File: config.mk
export PLATFORM = asap7
export DESIGN_NAME = rvga_debugbus_mon
export DESIGN_NICKNAME = d
export VERILOG_FILES = /design/src/rtl/rvga_debugbus_mon_pkg.sv /design/src/rtl/rvga_debugbus_mon_fifo.sv /design/src/rtl/rvga_debugbus_mon.sv
export SDC_FILE = /design/constraint.sdc
export NUM_CORES = 1
export LEC_CHECK = 0
export ABC_AREA = 1
export BUFFER_PORTS_ARGS = -buffer_cell BUFx2_ASAP7_75t_R
export CAP_MARGIN = 5
export CORE_ASPECT_RATIO = 2
export CORE_UTILIZATION = 42
export CORNER = TC
export DETAILED_ROUTE_END_ITERATION = 8
export HOLD_SLACK_MARGIN = 12.0
export PLACE_DENSITY = 0.66
export SKIP_LAST_GASP = 1
export SYNTH_ARGS = -nofsm -noshare
export SYNTH_HDL_FRONTEND = slang
export SYNTH_SLANG_ARGS = --single-unit
File: constraint.sdc
# times in ps, capacitances in fF
create_clock -name clk_i -period 360 [get_ports clk_i]
set_input_delay 36 -clock clk_i [delete_from_list [all_inputs] [get_ports clk_i]]
set_output_delay 36 -clock clk_i [all_outputs]
set_load 2 [all_outputs]
File: src/rtl/rvga_debugbus_mon_pkg.sv
// Shared rvga decode-field types plus the debug-bus monitor
// trace record layout and counter map.
package rvga_debugbus_mon_pkg;

    typedef enum logic [6:0] {
        OP_LOAD   = 7'b0000011,
        OP_IMM    = 7'b0010011,
        OP_AUIPC  = 7'b0010111,
        OP_STORE  = 7'b0100011,
        OP_OP     = 7'b0110011,
        OP_LUI    = 7'b0110111,
        OP_BRANCH = 7'b1100011,
        OP_JALR   = 7'b1100111,
        OP_JAL    = 7'b1101111,
        OP_SYSTEM = 7'b1110011
    } rvga_opcode_e;

    // R..J are 0..5; 6 and 7 are unused encodings
    typedef enum logic [2:0] {
        IT_R = 3'd0,
        IT_I = 3'd1,
        IT_S = 3'd2,
        IT_B = 3'd3,
        IT_U = 3'd4,
        IT_J = 3'd5
    } rvga_inst_type_e;

    typedef enum logic [2:0] {
        BR_BEQ, BR_BNE, BR_BLT, BR_BGE, BR_BLTU, BR_BGEU
    } rvga_brop_e;

    typedef enum logic [2:0] {
        LD_LB, LD_LH, LD_LW, LD_LBU, LD_LHU
    } rvga_ldop_e;

    typedef enum logic [1:0] {
        ST_SB, ST_SH, ST_SW
    } rvga_strop_e;

    typedef enum logic [3:0] {
        AR_ADD, AR_SUB, AR_SLL, AR_SLT, AR_SLTU,
        AR_XOR, AR_SRL, AR_SRA, AR_OR, AR_AND
    } rvga_artop_e;

    typedef struct packed {
        rvga_opcode_e    opcode;
        rvga_inst_type_e inst_type;
        rvga_brop_e      brop;
        rvga_ldop_e      ldop;
        rvga_strop_e     strop;
        rvga_artop_e     artop;
    } rvga_trace_rec_t;

    localparam int RVGA_TRACE_W = $bits(rvga_trace_rec_t);

    localparam logic [3:0] MON_TOTAL  = 4'd0;
    localparam logic [3:0] MON_R      = 4'd1;
    localparam logic [3:0] MON_I      = 4'd2;
    localparam logic [3:0] MON_S      = 4'd3;
    localparam logic [3:0] MON_B      = 4'd4;
    localparam logic [3:0] MON_U      = 4'd5;
    localparam logic [3:0] MON_J      = 4'd6;
    localparam logic [3:0] MON_DROP   = 4'd7;
    localparam logic [3:0] MON_LOAD   = 4'd8;
    localparam logic [3:0] MON_STORE  = 4'd9;
    localparam logic [3:0] MON_BRANCH = 4'd10;
    localparam logic [3:0] MON_NUM    = 4'd11;
    localparam int         MON_CNT    = 11;

endpackage

File: src/rtl/rvga_debugbus_mon_fifo.sv
// Registered synchronous FIFO, no fall-through; dout is
// zero while empty. Push while full succeeds only with a pop.
module rvga_sync_fifo #(
    parameter int WIDTH = 8,
    parameter int DEPTH = 8
) (
    input  logic             clk,
    input  logic             rst,
    input  logic             clr,
    input  logic             push,
    input  logic             pop,
    input  logic [WIDTH-1:0] din,
    output logic [WIDTH-1:0] dout,
    output logic             full,
    output logic             empty
);

    localparam int AW = $clog2(DEPTH);

    logic [WIDTH-1:0] mem [DEPTH];
    logic [AW-1:0]    wr_ptr;
    logic [AW-1:0]    rd_ptr;
    logic [AW:0]      count;
    logic             do_push;
    logic             do_pop;

    assign full    = (count == (AW+1)'(DEPTH));
    assign empty   = (count == '0);
    assign do_pop  = pop && !empty;
    assign do_push = push && (!full || do_pop);
    assign dout    = empty ? '0 : mem[rd_ptr];

    always_ff @(posedge clk) begin
        if (do_push && !rst && !clr) begin
            mem[wr_ptr] <= din;
        end
    end

    always_ff @(posedge clk) begin
        if (rst || clr) begin
            wr_ptr <= '0;
            rd_ptr <= '0;
            count  <= '0;
        end else begin
            if (do_push) begin
                wr_ptr <= wr_ptr + 1'b1;
            end
            if (do_pop) begin
                rd_ptr <= rd_ptr + 1'b1;
            end
            case ({do_push, do_pop})
                2'b10:   count <= count + 1'b1;
                2'b01:   count <= count - 1'b1;
                default: count <= count;
            endcase
        end
    end

endmodule

File: src/rtl/rvga_debugbus_mon.sv
// Debug-bus monitor: saturating per-class instruction counters
// with a one-cycle read port, plus a trace FIFO of decoded records.
module rvga_debugbus_mon
    import rvga_debugbus_mon_pkg::*;
#(
    parameter int CNT_W       = 32,
    parameter int TRACE_DEPTH = 8
) (
    input  logic                    clk_i,
    input  logic                    reset_i,
    input  logic                    dbg_valid_i,
    input  rvga_opcode_e            dbg_opcode_i,
    input  rvga_inst_type_e         dbg_inst_type_i,
    input  rvga_brop_e              dbg_brop_i,
    input  rvga_ldop_e              dbg_ldop_i,
    input  rvga_strop_e             dbg_strop_i,
    input  rvga_artop_e             dbg_artop_i,
    input  logic                    clr_i,
    input  logic                    rd_en_i,
    input  logic [3:0]              rd_addr_i,
    output logic [CNT_W-1:0]        rd_data_o,
    output logic                    rd_valid_o,
    output logic                    trace_valid_o,
    input  logic                    trace_ready_i,
    output logic [RVGA_TRACE_W-1:0] trace_data_o,
    output logic                    trace_ovf_o
);

    logic [CNT_W-1:0]   cnt_q [MON_CNT];
    logic [MON_CNT-1:0] inc;
    logic [CNT_W-1:0]   rd_mux;
    logic               rec_valid;
    logic               fifo_full;
    logic               fifo_empty;
    logic               pop;
    logic               drop;
    rvga_trace_rec_t    rec;

    assign rec = '{
        opcode:    dbg_opcode_i,
        inst_type: dbg_inst_type_i,
        brop:      dbg_brop_i,
        ldop:      dbg_ldop_i,
        strop:     dbg_strop_i,
        artop:     dbg_artop_i
    };

    // clr wins: the colliding instruction is neither counted nor pushed
    assign rec_valid     = dbg_valid_i && !clr_i;
    assign trace_valid_o = !fifo_empty;
    assign pop           = trace_valid_o && trace_ready_i;
    assign drop          = rec_valid && fifo_full && !pop;

    rvga_sync_fifo #(
        .WIDTH (RVGA_TRACE_W),
        .DEPTH (TRACE_DEPTH)
    ) u_fifo (
        .clk   (clk_i),
        .rst   (reset_i),
        .clr   (clr_i),
        .push  (rec_valid),
        .pop   (pop),
        .din   (rec),
        .dout  (trace_data_o),
        .full  (fifo_full),
        .empty (fifo_empty)
    );

    always_comb begin
        inc = '0;
        if (rec_valid) begin
            inc[MON_TOTAL] = 1'b1;
            case (dbg_inst_type_i)
                IT_R:    inc[MON_R] = 1'b1;
                IT_I:    inc[MON_I] = 1'b1;
                IT_S:    inc[MON_S] = 1'b1;
                IT_B:    inc[MON_B] = 1'b1;
                IT_U:    inc[MON_U] = 1'b1;
                IT_J:    inc[MON_J] = 1'b1;
                default: ;
            endcase
            inc[MON_LOAD]   = (dbg_opcode_i == OP_LOAD);
            inc[MON_STORE]  = (dbg_opcode_i == OP_STORE);
            inc[MON_BRANCH] = (dbg_opcode_i == OP_BRANCH);
        end
        inc[MON_DROP] = drop;
    end

    always_comb begin
        rd_mux = '0;
        if (rd_addr_i < MON_NUM) begin
            rd_mux = cnt_q[rd_addr_i];
        end
    end

    // Reads sample the pre-update counters, so they see pre-clear values
    always_ff @(posedge clk_i) begin
        if (reset_i) begin
            for (int i = 0; i < MON_CNT; i++) begin
                cnt_q[i] <= '0;
            end
            rd_data_o   <= '0;
            rd_valid_o  <= 1'b0;
            trace_ovf_o <= 1'b0;
        end else begin
            rd_valid_o <= rd_en_i;
            if (rd_en_i) begin
                rd_data_o <= rd_mux;
            end
            if (clr_i) begin
                for (int i = 0; i < MON_CNT; i++) begin
                    cnt_q[i] <= '0;
                end
                trace_ovf_o <= 1'b0;
            end else begin
                for (int i = 0; i < MON_CNT; i++) begin
                    if (inc[i] && (cnt_q[i] != '1)) begin
                        cnt_q[i] <= cnt_q[i] + 1'b1;
                    end
                end
                if (drop) begin
                    trace_ovf_o <= 1'b1;
                end
            end
        end
    end

endmodule

# After elaboration in Yosys (flattened, before gate mapping)
# Memory sizes are Yosys's and may differ from the RTL's. A register that Yosys moved wholly into a read port is not among the register bits.
# Cells that the tools add are included.
# W data, S select, Z words.
[totals] regBits=44 out_inout_bits=57 ram_bits=528 wordCells=184 memories=2
[classes] bitwise_logic=22 eq_ne=22 order_cmp=1 n_addsub=15 mux=86 reduce_logical=30
[memory_table] name="cnt_q" words=11 word_bits=32 rd=12 rd_clocked_by_memory_dff=0 wr=11 line_no="rvga_debugbus_mon.sv:29" text="logic [CNT_W-1:0] cnt_q [MON_CNT];"
[memory_table] name="u_fifo.mem" words=8 word_bits=22 rd=1 rd_clocked_by_memory_dff=1 wr=1 line_no="rvga_debugbus_mon_fifo.sv:20" text="logic [WIDTH-1:0] mem [DEPTH];"
[ops] operator="$mux W32" n=23
[ops] operator="$add A32 B1 Y32 const B" n=11
[ops] operator="$ne A32 B32 Y1 const B" n=11
[ops] operator="$mux W1" n=57
[ops] operator="$mux W22" n=1
[ops] operator="$or A1 B1 Y1" n=22
[ops] operator="$logic_and A1 B1 Y1" n=19
[ops] operator="$mux W3" n=3
[ops] operator="$pmux W4 S2" n=1
[ops] operator="$eq A7 B2 Y1 const B" n=1
[ops] operator="$eq A7 B6 Y1 const B" n=1
[ops] operator="$eq A7 B7 Y1 const B" n=1
[ops] operator="$mux W7" n=1
[ops] operator="$add A3 B1 Y3 const B" n=2
[ops] operator="$eq A3 B2 Y1 const B" n=2
[ops] operator="$eq A3 B3 Y1 const B" n=2
[ops] operator="$logic_not A1 Y1" n=5
[ops] operator="$add A4 B1 Y4 const B" n=1
[ops] operator="$eq A4 B4 Y1 const B" n=1
[ops] operator="$logic_not A4 Y1" n=1
[ops] operator="$lt A4 B4 Y1 const B" n=1
[ops] operator="$sub A4 B1 Y4 const B" n=1
[ops] operator="$eq A3 B1 Y1 const B" n=1
[ops] operator="$logic_not A3 Y1" n=1
[ops] operator="other kinds (5)" n=6

# Depth between registers and ports, before layout
# Gate-level depths: netlist (run 1).
[logic_depth] ltp_word=11 depth_mapped=12

# Cells and area by module
# Synthesis (run 1) repeated with hierarchy kept, for this count alone.
[unflattened] hier_cells=4707 hier_area_um2=568.183
[modules_own_cells] mod="rvga_debugbus_mon" area_each_um2=414.218 cells_each=3439 n_inst=1
[modules_own_cells] mod="rvga_sync_fifo" area_each_um2=153.965 cells_each=1268 n_inst=1

# Least setup slack after synthesis (run 1)
# Ideal clock, no wire load.
[synth_timing] path_type="register to register" start="register u_fifo.count[2]" end="register u_fifo.count[2]" slack_ps=7.8 synth_period_minus_slack_ps=352.2 n_path_buf=0 arrival_ps=334.1 required_time_ps=342.0 setup_ps=18.0 stages_incl_launch_ff=12 cell_sequence="DFFHQNx1 > AND3x1 > NAND2x1 > NAND2x1 > INVx1 > NAND2x1 > INVx1 > FAx1 > XNOR2x2 > NOR2x1 > OA22x2 > OA21x2"
[synth_via] elab_chain_len=8 elab_cells_between_ends=14
[synth_rtl] item="start, declared" line_no="rvga_debugbus_mon_fifo.sv:23" text="logic [AW:0] count;"
[synth_rtl] item="start signal, assigned" line_no="rvga_debugbus_mon_fifo.sv:52" text="2'b10: count <= count + 1'b1;"
[synth_rtl] item="start signal, assigned" line_no="rvga_debugbus_mon_fifo.sv:53" text="2'b01: count <= count - 1'b1;"
[synth_rtl] item="start signal, assigned" line_no="rvga_debugbus_mon_fifo.sv:54" text="default: count <= count;"
[synth_rtl] item="$logic_not A4 Y1 (*)" line_no="rvga_debugbus_mon_fifo.sv:28" text="assign empty = (count == '0);"
[synth_rtl] item="$logic_not A1 Y1 (*)" line_no="rvga_debugbus_mon.sv:50" text="assign trace_valid_o = !fifo_empty;"
[synth_rtl] item="net trace_valid_o" line_no="rvga_debugbus_mon.sv:23" text="output logic trace_valid_o,"
[synth_rtl] item="$logic_and A1 B1 Y1" line_no="rvga_debugbus_mon.sv:51" text="assign pop = trace_valid_o && trace_ready_i;"
[synth_rtl] item="$logic_and A1 B1 Y1 (*)" line_no="rvga_debugbus_mon_fifo.sv:29" text="assign do_pop = pop && !empty;"
[synth_rtl] item="$logic_or A1 B1 Y1" line_no="rvga_debugbus_mon_fifo.sv:30" text="assign do_push = push && (!full || do_pop);"
[synth_rtl] item="$logic_and A1 B1 Y1" line_no="rvga_debugbus_mon_fifo.sv:30"
[synth_rtl] item="$eq A2 B1 Y1 or $eq A2 B2 Y1 (tied branches)" line_no="rvga_debugbus_mon_fifo.sv:51" text="case ({do_push, do_pop})"
[synth_rtl] item="$pmux W4 S2 or $reduce_bool A2 Y1 (tied branches)"
# The timed path passes the listed nets; every way through them passes the cells marked *.
# A chain may end at the register's enable or synchronous reset.

==> metrics.csv, run 1 <==
metric,value,unit
core region area,1210,sq um
vias in the first global route,33200,
Pwr Total,4.18,mW
Min-Delay Path Class,in -> reg,
total gr overflow,0,
post-layout util,45.6,%
M2 WL,3890,um
RSZ-0062 raised after global routing,true,
"FFs w/ async S/R, synth",0,%
Setup WS post-layout,-14.3,ps
final count of hold timing violations,0,
via count,35900,
post-route clock period utilization,104,%
kind of critical path,reg -> out,
Worst-path clk slew,25,ps
Layout Nets,4272,
Post-DP Area,526,sq um
gpl congestion,0.669,
Worst-Margin Slew,162,ps
setup violators final,22,
multi-input logic area,306,sq um
Mapped Cells,4144,
number of stages on the worst hold path,5,
Critical Path AT,338,ps
syn nets,4177,
predominant post-synthesis flop cell,DFFHQNx1,
fmax,2.67,GHz
clock root buffer,BUFx16f,
status,"complete, but fails checks",
Leak Pwr,522,nW
synth warn,6,
largest delay contributor family on the critical path,buffers and inverters,
vias per inst,7.76,
Unique masters post-synth,41,
Power Density,7580,nW/um^2
first-pass GRT wire length,18900,um
Starting Density,42.4,%
hold wc startpoint,dbg_opcode_i[6],
sequential cell area fraction in the yosys report,32.7,%
critical path's slowest cell,DFFHQNx2,
Setup Skew,11.9,ps
worst-skew pair later-pin latency,96,ps
max incr delay on CP,70,ps
Reg2Reg Depth,10,
sequential cell area,168,sq um
CP Launch Type,flop,
crit-path most repeated cell,AO21x1,
drt drc,0,
wire per inst,2.76,um
Routed Antenna Nets,0,
die area,1370,sq um
share of cells above drive strength 1,20.5,%
Hold Path Sink,u_fifo.mem[1][21],
max_cap viols,0,
height of the die,51.4,um
minimum clock period,374,ps
drt total wl,12800,um
largest net degree at the start of global routing,68,
crit path max fanout,22,
Horiz. Die Dim,26.7,um
H-tree depth,1,
P&R area growth vs syn,7.67,%
post-DP HPWL,9650,um
synthesized cell area,513,sq um
Final Instance Area,552,sq um
final max-slew violation count,0,
DRT Pass-1 Iters,4,
Num CTS Buffers,30,
worst-path cell chain,BUFx6f > BUFx12f > AO21x1 > AO21x1 > AO32x1 > NOR2x1 > BUFx2,
total track usage,10.9,%
worst r2r src,cnt_q[0][0],
register bit total from synthesis,575,
Syn Area/Cell,0.124,sq um
Peak VDD IR,4.95,mV
Critical Path Sink Type,output port,
WL M4,788,um
worst reg-to-reg setup slack,15,ps
number of fill cells,6091,
most frequent cells in the layout,"574 x DFFHQNx1, 521 x AO21x1, 514 x NAND2x1",
DRT iter0 DRCs,717,
clk sink count,575,
worst r2r dst,cnt_q[0][27],
failing checks,negative setup slack,
Buf/Inv on CP,3,
num rows,182,
CTS tree,built,
Crit path required time,324,ps
Ant. Diodes,0,
# IOs,89,
PortBufs,88,
"most common cell after layout, fill and taps aside",DFFHQNx1,
slew margin rel.,49.3,%
Clock Path Buffers,3,
DR WL M3,7670,um
-- report_power, final --
part           internal (mW)  switching, mW
Combinational          0.179          0.237
Clock                   1.02          0.735
Sequential              1.97         0.0404
-- cells by family after synthesis --
logic type               Yosys count  synth area share [%]
AO/OA/AOI/OAI                   1364                  28.6
AND/OR/NAND/NOR                 1357                  25.1
buffers and inverters            656                  7.57
flip-flops                       575                  32.7
XOR/XNOR                         191                  5.98
adder cells (fa/ha/maj)            1                0.0398
-- worst reg2reg max path: stages (launching register included) --
cell and delay, ps:
DFFHQNx1 75, NOR2x2 30, NAND3x1 35, NOR2x2 34
NAND2x1 34, NOR2x1 17, NAND2x1 14, AOI21x1 18
BUFx3 40, NAND2x1 25, OAI21x1 14
-- repair_timing --
item,in CTS,in global routing
resized for setup,31,5
hold buffers,61,0
gates cloned,7,1
endpoints found under the setup margin,23,33
endpoints found under the hold margin,189,0
setup buffers,1,0
pin swaps,2,0
-- cell type report --
cell class / count / area share [%]
Sequential cell: 575 / 30.4
Multi-Input combinational cell: 2913 / 55.5
Tap cell: 364 / 1.92
Timing Repair Buffer: 339 / 5.78
Inverter: 380 / 3.07
Clock inverter: 13 / 0.441
Clock buffer: 42 / 2.89
-- registers in the layout (all words and copies together) (netlist names), named ones only --
name	flops
u_fifo.count	4
u_fifo.rd_ptr	3
cnt_q	352
trace_ovf_o	1
rd_valid_o	1
rd_data_o	32
u_fifo.wr_ptr	3
u_fifo.mem	176
-- cell usage after synthesis (3+ instances only) --
cell type | number | area share, %
BUFx6f | 12 | 0.34
XOR2x2 | 161 | 5.0
BUFx3 | 43 | 0.73
OR3x1 | 52 | 0.89
OA211x2 | 6 | 0.14
OAI22x1 | 155 | 4.4
NOR3x1 | 17 | 0.53
BUFx4f | 5 | 0.11
INVx1 | 369 | 3.1
AOI21x1 | 102 | 2.3
OR2x2 | 10 | 0.17
BUFx2 | 212 | 3.0
INVx2 | 9 | 0.10
AND5x1 | 3 | 0.068
AND2x2 | 91 | 1.6
NOR2x2 | 4 | 0.11
AND3x1 | 169 | 2.9
OA21x2 | 144 | 2.9
OAI21x1 | 375 | 8.5
AO21x1 | 521 | 8.9
OR4x1 | 21 | 0.42
AND4x1 | 34 | 0.68
DFFHQNx1 | 575 | 33
AO32x1 | 54 | 1.2
XNOR2x2 | 30 | 0.94
NAND2x1 | 516 | 8.8
NOR2x1 | 338 | 5.8
NAND3x1 | 89 | 2.8
NAND2x2 | 7 | 0.20
-- per-layer routing --
layer  GRT usage (%)  part of all wire (%)
M2              19.9                    30
M3              27.9                    60
M4              1.38                   6.2
M5              2.62                   3.2
M6                 0                     0
M7                 0                 0.016
-- how the worst max path moves through the flow --
stage,startpoint,endpoint,slack (ps),cells past startpoint
detailed placement,cnt_q[4][0],cnt_q[4][27],7,10
global route,flop,trace_data_o[1],-28,7
global placement,cnt_q[4][0],cnt_q[4][27],9,10
CTS,flop,trace_data_o[8],-22,7
finish,flop,trace_data_o[1],-14,7
floorplan,u_fifo.count[2],u_fifo.count[2],8,11
-- metrics by stage --
| step | setup slack [ps] | TNS, ps | hold WS, ps | cells |
|---|---|---|---|---|
| 4_1_cts | -22.4 | -384 | 12.1 | 4625 |
| 5_1_grt | -28.2 | -533 | 18.2 | 4626 |
| 6_report | -14.3 | -204 | 19.7 | 4626 |
| 3_3_place_gp | 8.65 | 0 | 50.7 | 4501 |
| 2_1_floorplan | 7.82 | 0 | 49.4 | 4144 |
| 3_5_place_dp | 6.56 | 0 | 51.2 | 4501 |
(Power assumes the default switching activity.)
==> run 2, diff against run 1 <==
--- a/config.mk
+++ b/config.mk
@@ -6,14 +6,14 @@
 export NUM_CORES = 1
 export LEC_CHECK = 0
 export ABC_AREA = 1
-export BUFFER_PORTS_ARGS = -buffer_cell BUFx2_ASAP7_75t_R
+export BUFFER_PORTS_ARGS = -buffer_cell BUFx4_ASAP7_75t_R
 export CAP_MARGIN = 5
 export CORE_ASPECT_RATIO = 2
-export CORE_UTILIZATION = 42
+export CORE_UTILIZATION = 25
 export CORNER = TC
 export DETAILED_ROUTE_END_ITERATION = 8
 export HOLD_SLACK_MARGIN = 12.0
-export PLACE_DENSITY = 0.66
+export PLACE_DENSITY = 0.47
 export SKIP_LAST_GASP = 1
 export SYNTH_ARGS = -nofsm -noshare
 export SYNTH_HDL_FRONTEND = slang
==> run 2 against run 1 <==
Effect of this change:
- the flow still finishes with violations (negative setup slack)
- critical path depth unchanged
- fmax decreased by 2.4%
- first-iteration DRC count decreased by 15%
- clock skew decreased by 2.0 ps
- cell count increased by 5.8%
- cell area increased by 2.3%
- global-route usage decreased by 3.3 points
- die area increased by 64%
- sequential power about the same
- setup slack got worse by 9.0 ps
- via count decreased by 0.21%
- largest power group unchanged
==> metrics.csv, run 2 (same netlist as run 1, synthesis figures left out) <==
metric,value,unit
minimum clock period,383,ps
Hold Path Sink,u_fifo.mem[7][11],
setup_tns,-410,ps
via count,35800,
Leak Pwr,538,nW
core region area,2040,sq um
largest net degree at the start of global routing,62,
drt drc,0,
RSZ-0062 raised after global routing,true,
DRT Pass-1 Iters,4,
max reg flops,352,
setup violators final,22,
clock root buffer,BUFx16f,
Min-Delay Path Class,in -> reg,
WL M4,522,um
vias per inst,7.32,
Routed Antenna Nets,0,
Critical Path AT,347,ps
Crit path required time,324,ps
Peak VDD IR,6.59,mV
post-DP HPWL,11200,um
status,"complete, but fails checks",
Clock Path Buffers,3,
PortBufs,88,
crit path max fanout,19,
Layout Nets,4309,
worst r2r dst,cnt_q[0][25],
height of the die,66.0,um
worst r2r src,cnt_q[0][0],
num rows,236,
vias in the first global route,33600,
P&R area growth vs syn,10.1,%
fmax,2.61,GHz
M2 WL,4800,um
Worst-Margin Slew,197,ps
DRT iter0 DRCs,608,
worst-skew pair later-pin latency,90,ps
Power Density,7600,nW/um^2
total gr overflow,0,
max_cap viols,0,
CTS tree,built,
Starting Density,25.2,%
clk sink count,575,
first-pass GRT wire length,21000,um
CP Launch Type,flop,
die area,2250,sq um
Setup Skew,9.85,ps
worst reg-to-reg setup slack,15,ps
Critical Path Sink Type,output port,
Pwr Total,4.29,mW
final max-slew violation count,0,
share of cells above drive strength 1,21.2,%
Setup WS post-layout,-23.4,ps
wire per inst,2.99,um
Biggest register,cnt_q,
kind of critical path,reg -> out,
total track usage,7.68,%
"most common cell after layout, fill and taps aside",DFFHQNx1,
Ant. Diodes,0,
biggest regs,"cnt_q x352, u_fifo.mem x176, rd_data_o x32",
H-tree depth,2,
number of stages on the worst hold path,5,
post-route clock period utilization,106,%
Horiz. Die Dim,34.0,um
Num CTS Buffers,34,
slew margin rel.,38.4,%
hold wc startpoint,dbg_brop_i[2],
failing checks,negative setup slack,
Worst-path clk slew,19,ps
most frequent cells in the layout,"573 x DFFHQNx1, 521 x AO21x1, 515 x NAND2x1",
final count of hold timing violations,0,
gpl congestion,0.594,
DR WL M3,8900,um
drt total wl,14600,um
Reg2Reg Depth,8,
# IOs,89,
-- run 2: cell types whose count changed in the layout (fill, tap and decap cells not counted), sizes merged --
cell / change
CKINVDC: -4
BUF: +44
-- run 2: routing by layer --
metal / vias to the layer above / track usage (%) / share of wire (%)
M3: 947 / 20.0 / 61
M4: 105 / 0.807 / 3.6
M7: - / 0 / 0.32
M2: 20600 / 13.8 / 33
M6: 4 / 0 / 0
M5: 4 / 1.57 / 2.5
M1: 14200 / - / -
-- run 2: layout make-up --
cell class	count	area [sq um]
well taps	591	17.2
clock buffers	53	17.4
repair buffers	372	37.6
flip-flops and latches	575	168
fillers	9376	1470
inverters	380	17.0
clock inverters	9	1.24
multi-input cells	2913	306
-- run 2: power by group --
part / total (mW) / internal (mW) / switching [mW]
clock network: 1.84 / 1.08 / 0.760
logic: 0.436 / 0.191 / 0.244
registers: 2.01 / 1.98 / 0.0388
-- run 2: critical path, stage by stage (launching register included) --
cell and delay [ps]:
DFFHQNx2 74, INVx4 23, BUFx6f 32, AO21x1 27, AO21x1 22, AO32x1 34
NOR2x1 12, BUFx4 27
-- run 2: worst max-delay path by stage --
stage | endpoint | slack, ps
after global placement | cnt_q[4][27] | 6
final | trace_data_o[9] | -23
after global routing | trace_data_o[19] | -37
after CTS | trace_data_o[3] | -37
after detailed placement | cnt_q[4][27] | 5
after floorplan | u_fifo.count[2] | 8
-- run 2: through the flow --
| step | instances | setup WS (ps) | instance area, sq um | util, % | hold slack [ps] |
|---|---|---|---|---|---|
| after floorplan | 4144 | 7.82 | 513 | - | 49.4 |
| after global placement | 4769 | 5.72 | 540 | 26.5 | 50.6 |
| after detailed placement | 4769 | 4.69 | 540 | 26.5 | 50.9 |
| after CTS | 4891 | -37.2 | 564 | 27.7 | 14.1 |
| after global routing | 4893 | -36.9 | 564 | 27.7 | 23.8 |
| final | 4893 | -23.4 | 564 | 27.7 | 29.4 |
-- run 2: repair_timing --
action / in CTS / in global routing
endpoints found under the setup margin: 23 / 34
gates cloned: 4 / 1
resized for setup: 23 / 4
hold endpoints to repair: 201 / 0
pin swaps: 1 / 1
setup buffers: 8 / 1
hold buffers: 48 / 0
